$ cat config.mk
export PLATFORM = ihp-sg13g2
export DESIGN_NAME = stream_mux_rr
export DESIGN_NICKNAME = d
export VERILOG_FILES = /design/src/rtl/stream_mux_rr.sv
export SDC_FILE = /design/constraint.sdc
export NUM_CORES = 1
export LEC_CHECK = 0
export BUFFER_PORTS_ARGS = -buffer_cell sg13g2_buf_1
export CAP_MARGIN = 20
export CORE_AREA = 25 25 88 91
export DETAILED_ROUTE_END_ITERATION = 6
export DIE_AREA = 0 0 113 116
export PLACE_DENSITY_LB_ADDON = 0.12
export SLEW_MARGIN = 20
export SYNTH_ARGS = -nofsm -noshare
export SYNTH_HDL_FRONTEND = slang
export SYNTH_SLANG_ARGS = --single-unit
$ cat constraint.sdc
create_clock -name clk -period 4.2 [get_ports clk]
set_input_delay 0.84 -clock clk [delete_from_list [all_inputs] [get_ports clk]]
set_output_delay 0.84 -clock clk [all_outputs]
set_load 0.01 [all_outputs]
$ cat src/rtl/stream_mux_rr.sv
// N-input valid/ready stream mux with runtime round-robin or fixed-priority arbitration onto one registered output.
// Latency: 1 cycle input-to-output; sustains one word per cycle when the consumer is ready.
// Backpressure: a held word with out_ready low blocks the output register, and every in_ready stays low.
module stream_mux_rr #(
    parameter int N = 4,
    parameter int W = 8,
    localparam int SELW = $clog2(N)
) (
    input  logic              clk,
    input  logic              rst_n,
    input  logic              mode,
    input  logic [N-1:0]      in_valid,
    input  logic [N*W-1:0]    in_data,
    output logic [N-1:0]      in_ready,
    output logic              out_valid,
    output logic [W-1:0]      out_data,
    output logic [SELW-1:0]   out_sel,
    input  logic              out_ready
);

    logic            vld_q, vld_d;
    logic [W-1:0]    data_q, data_d;
    logic [SELW-1:0] sel_q, sel_d;
    logic [SELW-1:0] ptr_q, ptr_d;

    logic            load_en;
    logic            gnt_vld;
    logic [SELW-1:0] gnt_idx;
    logic            xfer;

    assign load_en = !vld_q || out_ready;

    // Search starts at ptr in round-robin mode and at 0 in priority mode; the first valid channel wins.
    always_comb begin
        int              idx;
        logic [SELW-1:0] idx_s;
        gnt_vld = 1'b0;
        gnt_idx = '0;
        idx     = 0;
        idx_s   = '0;
        for (int k = 0; k < N; k++) begin
            idx = mode ? k : int'(ptr_q) + k;
            if (idx >= N) begin
                idx = idx - N;
            end
            idx_s = SELW'(idx);
            if (!gnt_vld && in_valid[idx_s]) begin
                gnt_vld = 1'b1;
                gnt_idx = idx_s;
            end
        end
    end

    assign xfer     = load_en && gnt_vld;
    assign in_ready = xfer ? (N'(1) << gnt_idx) : '0;

    always_comb begin
        vld_d  = vld_q;
        data_d = data_q;
        sel_d  = sel_q;
        ptr_d  = ptr_q;
        if (xfer) begin
            vld_d  = 1'b1;
            data_d = in_data[int'(gnt_idx)*W +: W];
            sel_d  = gnt_idx;
            if (!mode) begin
                ptr_d = (gnt_idx == SELW'(N-1)) ? '0 : gnt_idx + 1'b1;
            end
        end else if (vld_q && out_ready) begin
            vld_d = 1'b0;
        end
    end

    always_ff @(posedge clk or negedge rst_n) begin
        if (!rst_n) begin
            vld_q  <= 1'b0;
            data_q <= '0;
            sel_q  <= '0;
            ptr_q  <= '0;
        end else begin
            vld_q  <= vld_d;
            data_q <= data_d;
            sel_q  <= sel_d;
            ptr_q  <= ptr_d;
        end
    end

    assign out_valid = vld_q;
    assign out_data  = data_q;
    assign out_sel   = sel_q;

endmodule
==> flow_metrics.env, run 1 <==
export IMPL_status="finished, final reports clean"
export IMPL_drtAntennaViolNets=0
export IMPL_die_w_microns=113
export IMPL_yosysWarnings=1
export IMPL_crit_path_end_kind="primary output"
export IMPL_synthDistinctLibCells=25
export IMPL_hold_class="reg2reg"
export IMPL_initial_utilization_pct=47.06
export IMPL_crit_required_ps=3360
export IMPL_rsz0062_at_grt="no"
export IMPL_p_per_area_nw_per_um2=252.5
export IMPL_first_pass_iters=4
export IMPL_drv_cap=0
export IMPL_min_delay_start="ptr_q[0]"
export IMPL_tap_cells=0
export IMPL_drt_wl_total_mm=4.527
export IMPL_area_delta_synth_final_pct=15.10
export IMPL_viasPerCell=5.737
export IMPL_cts_htree_levels=1
export IMPL_finalHoldViolations=0
export IMPL_power_frac_comb_pct=46.1
export IMPL_setup_tns_ps=0
export IMPL_reg2reg_depth=8
export IMPL_maxSlewViolCount=0
export IMPL_grt_pass1_vias=955
export IMPL_path_clk_slew_ps=70
export IMPL_vdd_ir_drop_max_v=0.001252
export IMPL_cts_resized=0
export IMPL_critPathMaxStageDelay_ps=370
export IMPL_worst_r2r_endpoint="out_data[3]"
export IMPL_stdcell_count=156
export IMPL_io_buffers=54
export IMPL_p_leak_nw=121.7
export IMPL_die_h_microns=116
export IMPL_die_area_sq_um=13110
export IMPL_setup_viol=0
export IMPL_p_sw_mw=0.1577
export IMPL_postCtsHoldBufs=0
export IMPL_p_clk_share_pct=7.1
export IMPL_finalNetCount=197
export IMPL_cts_sinks=13
export IMPL_clock_latency_ps=170
export IMPL_fmax_ghz=0.3328
export IMPL_drt_iter0_drc=49
export IMPL_overflow=0
export IMPL_netSwitchingFraction_pct=28.75
export IMPL_start_kind="primary input"
export IMPL_clockBufferDepth=2
export IMPL_drive_gt1_share_pct=5.769
export IMPL_synth_seq_cells=13
export IMPL_holdPathStages=2
export IMPL_dp_cells=152
export IMPL_intPower_mw=0.3907
export IMPL_r2r_start="ptr_q[0]"
export IMPL_cts_tree="done"
export IMPL_slew_headroom_pct=83.28
export IMPL_core_sq_um=4010
export IMPL_yosysSeqAreaShare_pct=33.75
export IMPL_post_cts_setup_buffers=0
export IMPL_synth_cells=95
export IMPL_grt_first_pass_wirelength_mm=6.933
export IMPL_netlist_area_sq_um=1887
export IMPL_drv_fanout=0
export IMPL_drc_errors=0
export IMPL_critPathArrivalTime_ps=2160
export IMPL_rows=17
export IMPL_antenna_found_initial=0
export IMPL_worst_path_max_fanout=7
export IMPL_vias=895
export IMPL_slowest_stage="a221oi_1"
export IMPL_dpl_worst_slack_ps=1176
export IMPL_synthesis_nets=135
export IMPL_seqPwrFrac_pct=46.7
export IMPL_syn_mean_instance_area_sq_um=19.86
export IMPL_wl_per_cell_microns=29.02
export IMPL_rrSetupSlack_ps=2170
export IMPL_grt_max_degree=9
export IMPL_hpwl_mm=4.020
export IMPL_diodes=0
export IMPL_path_common_cell="buf_1"
export IMPL_crit_chain="buf_1, buf_1, nor2_1, a21oi_1, mux2_1, a221oi_1, buf_1, nor3_1, buf_1"
export IMPL_crit_type="in2out"
export IMPL_top_level_ports=55
export IMPL_worstHoldEndpoint="ptr_q[0]"
export IMPL_gp_congestion=0.5656
export IMPL_track_usage_pct=4.885
export IMPL_fin_crit_sh_pct=71.54
export IMPL_fin_ws_ps=1195
export IMPL_period_needed_ps=3005
export IMPL_worst_pin_slew_ps=419.2
export IMPL_skew_ps=3.353
export IMPL_cts_buffers=3
export IMPL_clock_root_buffer="buf_2"
-- registers in the layout, indices dropped and copies added (netlist names) --
register   flops
out_data       8
out_sel        2
out_valid      1
ptr_q          2
-- placed cells by master, fill, tap and decap left out, drive strengths merged --
master and instances:
buf 67, dfrbpq 13, mux2 12, nor2 9, mux4 8, nand2b 8, inv 7, o21ai 6
a21oi 5, nor2b 3, nand3 3, nor3 3, or3 2, xnor2 2, nand2 2, a221oi 2
nor4 2, and3 1, a22oi 1
-- worst max path at each step --
| stage | start | to | slack (ps) |
|---|---|---|---|
| 2_1_floorplan | in_valid[3] | in_ready[3] | 1600 |
| 3_3_place_gp | in_valid[2] | in_ready[2] | 1250 |
| 3_5_place_dp | in_valid[2] | in_ready[2] | 1180 |
| 4_1_cts | in_valid[2] | in_ready[2] | 1170 |
| 5_1_grt | in_valid[2] | in_ready[2] | 1050 |
| 6_report | in_valid[2] | in_ready[2] | 1200 |
-- kinds of logic after synthesis --
| group | Yosys count | share of synthesized area (%) |
|---|---|---|
| and+or+nand+nor | 33 | 16.25 |
| muxes | 20 | 27.79 |
| AOI/OAI and AO/OA | 14 | 7.690 |
| xor gates and xnor gates | 2 | 1.538 |
| buffers and inverters | 13 | 12.98 |
| DFF | 13 | 33.75 |
-- layer usage --
layer   GRT usage, %  part of all wire, %  up-vias  routed length [microns]
Metal5             0                    0        -                        0
Metal1             -                    -      487                        -
Metal4       0.07032                  2.6        0                      116
Metal3         6.551                   41       25                     1873
Metal2         13.64                   56      383                     2537
-- power by group through the flow --
stage | Sequential, mW | Combinational, mW | Clock [mW]
after floorplan | 0.267 | 0.228 | 0
after global placement | 0.259 | 0.254 | 0
after detailed placement | 0.260 | 0.258 | 0
after CTS | 0.257 | 0.259 | 0.0407
after global routing | 0.261 | 0.280 | 0.0468
final | 0.256 | 0.253 | 0.0392
-- critical path, delay by kind of cell --
| family | cells | cell delay [ps] |
|---|---|---|
| AOI/OAI and AO/OA | 2 | 430 |
| buffers and inverters | 4 | 550 |
| muxes | 1 | 140 |
| and+or+nand+nor | 2 | 210 |
-- Yosys cell counts --
cell type	number	area, sq um
a22oi_1	1	10.85
o21ai_1	6	54.43
mux2_2	1	19.96
a21oi_2	1	14.52
nand3_1	3	27.22
buf_16	3	136.1
dfrbpq_1	13	636.9
or3_2	2	29.03
buf_4	2	29.03
nor2b_1	3	27.22
nor3_1	3	27.22
buf_8	2	47.17
nand2b_1	7	63.50
inv_1	6	32.66
a21oi_1	4	36.29
and3_1	1	12.70
nor2_2	1	10.89
mux2_1	11	199.6
mux4_1	8	304.8
nor4_1	2	21.77
nand2b_2	1	14.52
nor2_1	8	58.06
a221oi_1	2	29.03
nand2_1	2	14.52
xnor2_1	2	29.03
-- through the flow --
| stage | util [%] | cell area, sq um | power (mW) | hold WS (ps) |
|---|---|---|---|---|
| after floorplan | - | 1887 | 0.4951 | 324.8 |
| after global placement | 53.35 | 2139 | 0.5131 | 294.9 |
| after detailed placement | 53.35 | 2139 | 0.5182 | 305.0 |
| after CTS | 54.16 | 2172 | 0.5571 | 325.0 |
| after global routing | 54.16 | 2172 | 0.5874 | 345.9 |
| final | 54.16 | 2172 | 0.5484 | 317.0 |
-- area by class of cell --
cell class              count  area (sq um)
clock inverters             1         5.443
clock buffers               3         27.22
fillers                   242          1838
inverters                   6         32.66
repair buffers             64         464.5
flip-flops and latches     13         636.9
multi-input cells          69          1005
No activity file was read; power rests on OpenSTA's default activity.
==> run 2: changes to the inputs <==
--- a/config.mk
+++ b/config.mk
@@ -7,9 +7,9 @@
 export LEC_CHECK = 0
 export BUFFER_PORTS_ARGS = -buffer_cell sg13g2_buf_1
 export CAP_MARGIN = 20
-export CORE_AREA = 25 25 88 91
+export CORE_AREA = 25 25 92 95
 export DETAILED_ROUTE_END_ITERATION = 6
-export DIE_AREA = 0 0 113 116
+export DIE_AREA = 0 0 117 120
 export PLACE_DENSITY_LB_ADDON = 0.12
 export SLEW_MARGIN = 20
 export SYNTH_ARGS = -nofsm -noshare
==> constraint.sdc (replaced) <==
create_clock -name clk -period 2.5 [get_ports clk]
set_input_delay 0.5 -clock clk [delete_from_list [all_inputs] [get_ports clk]]
set_output_delay 0.5 -clock clk [all_outputs]
set_load 0.01 [all_outputs]
==> run 2 against run 1 <==
- first-iteration DRC count fell by 8.2%
- utilization shrank 6.0 points
- cell count unchanged
- combinational power grew 67%
- sequential share of layout area unchanged
- worst setup slack got worse by 780 ps
- flip-flop and latch count did not move
- highest routed layer unchanged
==> flow_metrics.env, run 2 (synthesis gave the netlist of run 1 again) <==
export IMPL_diodes=0
export IMPL_clock_root_buffer="buf_2"
export IMPL_largest_register_ffs=8
export IMPL_worst_pin_slew_ps=348.4
export IMPL_drtAntennaViolNets=0
export IMPL_gp_congestion=0.6035
export IMPL_p_per_area_nw_per_um2=422.6
export IMPL_grt_max_degree=9
export IMPL_clock_latency_ps=170
export IMPL_dp_cells=152
export IMPL_metal2_usage_pct=12.18
export IMPL_track_usage_pct=4.444
export IMPL_grt_first_pass_wirelength_mm=6.624
export IMPL_critPathArrivalTime_ps=1590
export IMPL_vdd_ir_drop_max_v=0.001980
export IMPL_path_common_cell="buf_1"
export IMPL_die_h_microns=120
export IMPL_cts_buffers=3
export IMPL_io_buffers=54
export IMPL_status="finished, final reports clean"
export IMPL_drc_errors=0
export IMPL_drt_iter0_drc=45
export IMPL_cts_htree_levels=1
export IMPL_drv_fanout=0
export IMPL_grt_util_metal3_pct=6.384
export IMPL_maxSlewViolCount=0
export IMPL_slew_headroom_pct=86.11
export IMPL_wl_per_cell_microns=29.53
export IMPL_setup_viol=0
export IMPL_rows=18
export IMPL_slowest_stage="or3_2"
export IMPL_gr_usage_metal4_pct=0
export IMPL_core_sq_um=4507
export IMPL_die_w_microns=117
export IMPL_finalHoldViolations=0
export IMPL_setup_tns_ps=0
export IMPL_cts_resized=0
export IMPL_finalNetCount=197
export IMPL_tap_cells=0
export IMPL_cts_sinks=13
export IMPL_grt_pass1_vias=863
export IMPL_crit_type="in2out"
export IMPL_top_level_ports=55
export IMPL_post_cts_setup_buffers=0
export IMPL_rsz0062_at_grt="no"
export IMPL_cp_top_family="buffers and inverters"
export IMPL_drv_cap=0
export IMPL_crit_chain="buf_1, buf_1, nor2_1, or3_2, nand3_1, o21ai_1, a21oi_2, inv_1, nor3_1, buf_1"
export IMPL_clockBufferDepth=2
export IMPL_skew_ps=1.813
export IMPL_first_pass_iters=4
export IMPL_mostFrequentLayoutCell="buf_1"
export IMPL_mostFrequentLayoutCells="buf_1 (64), dfrbpq_1 (13), mux2_1 (11)"
export IMPL_start_kind="primary input"
export IMPL_hpwl_mm=3.997
export IMPL_top_usage_layer="Metal2"
export IMPL_period_needed_ps=2085
export IMPL_crit_required_ps=2000
export IMPL_overflow=0
export IMPL_fmax_ghz=0.4796
export IMPL_antenna_found_initial=0
export IMPL_cts_tree="done"
export IMPL_stdcell_count=156
export IMPL_hold_class="reg2reg"
export IMPL_crit_path_end_kind="primary output"
export IMPL_drt_wl_total_mm=4.606
export IMPL_vias=851
export IMPL_die_area_sq_um=14040
export IMPL_fin_crit_sh_pct=83.40
export IMPL_drive_gt1_share_pct=5.769
export IMPL_crit_buf_inv=4
export IMPL_viasPerCell=5.455
export IMPL_initial_utilization_pct=41.87
export IMPL_p_leak_nw=155.0
export IMPL_area_delta_synth_final_pct=15.10
export IMPL_worst_path_max_fanout=7
export IMPL_critPathMaxStageDelay_ps=180
export IMPL_postCtsHoldBufs=0
export IMPL_path_clk_slew_ps=70
run 2: cell counts in the layout (fill, tap and decap cells not counted):
Identical to the previous run, type by type.
run 2: final timing paths:
kind	cells past startpoint	to	start	slack, ps
min	2	ptr_q[0]	ptr_q[0]	310
min in group asynchronous	1	out_data[4]	rst_n	610
max reg2reg	9	out_data[2]	ptr_q[1]	640
min reg2reg	2	ptr_q[0]	ptr_q[0]	310
max in group asynchronous	2	out_data[3]	rst_n	1590
max	10	in_ready[3]	in_valid[3]	410
run 2: worst min-delay path, stage by stage, from the launching register on:
cell,delay (ps)
dfrbpq_1,200
nor2_1,60
a21oi_1,30
run 2: through the flow:
step | hold slack (ps) | total power [mW] | instance area (sq um) | setup WS, ps | util (%)
floorplan | 324.8 | 0.8318 | 1887 | 576.1 | -
global placement | 293.4 | 0.8573 | 2139 | 376.2 | 47.46
detailed placement | 302.5 | 0.8635 | 2139 | 328.4 | 47.46
CTS | 322.5 | 0.9301 | 2172 | 415.8 | 48.19
global route | 341.2 | 0.9752 | 2172 | 303.8 | 48.19
finish | 313.8 | 0.9178 | 2172 | 415.0 | 48.19
run 2: metal layers:
metal / part of all wire (%) / vias up / wire [microns]
Metal1: - / 483 / -
Metal2: 54 / 350 / 2498
Metal3: 44 / 18 / 2032
Metal4: 1.6 / 0 / 75
Metal5: 0 / - / 0
run 2: cell type report:
class | count | area (sq um)
clock inverters | 1 | 5.443
clock buffers | 3 | 27.22
flip-flops and latches | 13 | 636.9
repair buffers | 64 | 464.5
fillers | 277 | 2335
multi-input cells | 69 | 1005
inverters | 6 | 32.66
run 2: power breakdown:
group / switching [mW] / internal [mW]
clock: 0.0424 / 0.0254
combinational: 0.188 / 0.234
sequential: 0.0304 / 0.398
==> run 3: changes to the inputs <==
--- a/config.mk
+++ b/config.mk
@@ -7,9 +7,9 @@
 export LEC_CHECK = 0
 export BUFFER_PORTS_ARGS = -buffer_cell sg13g2_buf_1
 export CAP_MARGIN = 20
-export CORE_AREA = 25 25 92 95
+export CORE_AREA = 25 25 89 92
 export DETAILED_ROUTE_END_ITERATION = 6
-export DIE_AREA = 0 0 117 120
+export DIE_AREA = 0 0 114 117
 export PLACE_DENSITY_LB_ADDON = 0.12
 export SLEW_MARGIN = 20
 export SYNTH_ARGS = -nofsm -noshare
==> constraint.sdc (replaced) <==
create_clock -name clk -period 2 [get_ports clk]
set_input_delay 0.4 -clock clk [delete_from_list [all_inputs] [get_ports clk]]
set_output_delay 0.4 -clock clk [all_outputs]
set_load 0.01 [all_outputs]
==> run 3 against run 2 <==
- global-route usage is 0.18 points higher
- clock-buffer cell count unchanged
- highest routed layer unchanged
- largest cell class unchanged
- via count rose by 6.3%
==> flow_metrics.env, run 3 (synthesis gave the netlist of run 1 again) <==
export IMPL_wl_per_cell_microns=29.12
export IMPL_drt_iter0_drc=28
export IMPL_finalNetCount=197
export IMPL_core_sq_um=4072
export IMPL_slew_headroom_pct=90.00
export IMPL_diodes=0
export IMPL_dr_max_layer_used="Metal4"
export IMPL_cts_resized=0
export IMPL_setup_viol=0
export IMPL_drv_fanout=0
export IMPL_mostFrequentLayoutCell="buf_1"
export IMPL_drt_wl_total_mm=4.542
export IMPL_drc_errors=0
export IMPL_skew_ps=2.745
export IMPL_die_h_microns=117
export IMPL_clockBufferDepth=2
export IMPL_whs_ps=323.8
export IMPL_hold_class="reg2reg"
export IMPL_drv_cap=0
export IMPL_dp_cells=152
export IMPL_vdd_ir_drop_max_v=0.001731
export IMPL_postCtsHoldBufs=0
export IMPL_total_power_mw=1.154
export IMPL_path_clk_slew_ps=70
export IMPL_io_buffers=54
export IMPL_cts_htree_levels=1
export IMPL_clock_root_buffer="buf_2"
export IMPL_fin_ws_ps=158.8
export IMPL_antenna_found_initial=0
export IMPL_grt_first_pass_wirelength_mm=6.732
export IMPL_drtAntennaViolNets=0
export IMPL_area_delta_synth_final_pct=15.58
export IMPL_crit_chain="buf_1, nand2b_1, a21oi_1, mux2_1, a221oi_1, nand2_1, nor2_1, buf_1"
export IMPL_mostFrequentLayoutCells="buf_1 (63), dfrbpq_1 (12), mux2_1 (11)"
export IMPL_hpwl_mm=4.097
export IMPL_initial_utilization_pct=46.35
export IMPL_vias=905
export IMPL_wl_metal4_microns=71
export IMPL_p_per_area_nw_per_um2=529.0
export IMPL_placed_cell_area_sq_um=2141
export IMPL_tap_cells=0
export IMPL_worst_pin_slew_ps=250.7
export IMPL_final_area_sq_um=2181
export IMPL_largest_register_ffs=8
export IMPL_critPathMaxStageDelay_ps=210
export IMPL_drt_metal2_wl_mm=2.545
export IMPL_crit_required_ps=1600
export IMPL_setup_tns_ps=0
export IMPL_p_leak_nw=125.6
export IMPL_rows=17
export IMPL_period_needed_ps=1841
export IMPL_finalHoldViolations=0
export IMPL_clock_latency_ps=170
export IMPL_maxSlewViolCount=0
export IMPL_grt_max_degree=9
export IMPL_top_level_ports=55
export IMPL_start_kind="primary input"
export IMPL_slowest_stage="a221oi_1"
export IMPL_post_cts_setup_buffers=0
export IMPL_status="finished, final reports clean"
export IMPL_fmax_ghz=0.5431
export IMPL_rsz0062_at_grt="no"
export IMPL_stdcell_count=156
export IMPL_track_usage_pct=4.620
export IMPL_crit_type="in2out"
export IMPL_first_pass_iters=4
export IMPL_cts_tree="done"
export IMPL_fin_crit_sh_pct=92.06
export IMPL_gp_congestion=0.5997
export IMPL_cts_sinks=13
export IMPL_wl_metal3_mm=1.924
export IMPL_drive_gt1_share_pct=7.051
export IMPL_viasPerCell=5.801
export IMPL_cts_buffers=3
export IMPL_grt_pass1_vias=948
export IMPL_final_core_util_pct=53.57
export IMPL_dpl_worst_slack_ps=134.6
export IMPL_critPathArrivalTime_ps=1440
export IMPL_die_area_sq_um=13340
export IMPL_path_common_cell="buf_1"
export IMPL_overflow=0
export IMPL_worst_path_max_fanout=7
export IMPL_crit_path_end_kind="primary output"
export IMPL_die_w_microns=114
-- run 3: critical path: cells and delay by family --
kind            cells  cell delay (ps)
buf+inv             2              240
mux                 1              150
simple gates        3              360
compound gates      2              290
-- run 3: worst paths after layout --
kind,slack [ps],end,cells past startpoint,start
max,160,in_ready[0],8,mode
min,320,out_data[2],1,out_data[2]
max reg2reg,310,out_data[6],9,ptr_q[1]
min reg2reg,320,out_data[2],1,out_data[2]
max in group asynchronous,1180,out_valid,2,rst_n
min in group asynchronous,530,out_data[7],1,rst_n
-- run 3: area by class of cell --
type	instances	area (sq um)
inverter	6	32.66
timing repair buffer	64	471.7
sequential	13	638.7
clock buffer	3	27.22
multi-input combinational	69	1005
clock inverter	1	5.443
fill	248	1891
-- run 3: power breakdown --
| part | internal (mW) | switching (mW) |
|---|---|---|
| Combinational | 0.295 | 0.232 |
| Clock | 0.0317 | 0.0520 |
| Sequential | 0.499 | 0.0442 |
| Total | 0.825 | 0.329 |
-- run 3: metal layers --
layer	GRT usage, %	up-vias
Metal4	0	0
Metal5	0	-
Metal1	-	486
Metal2	11.86	397
Metal3	7.056	22
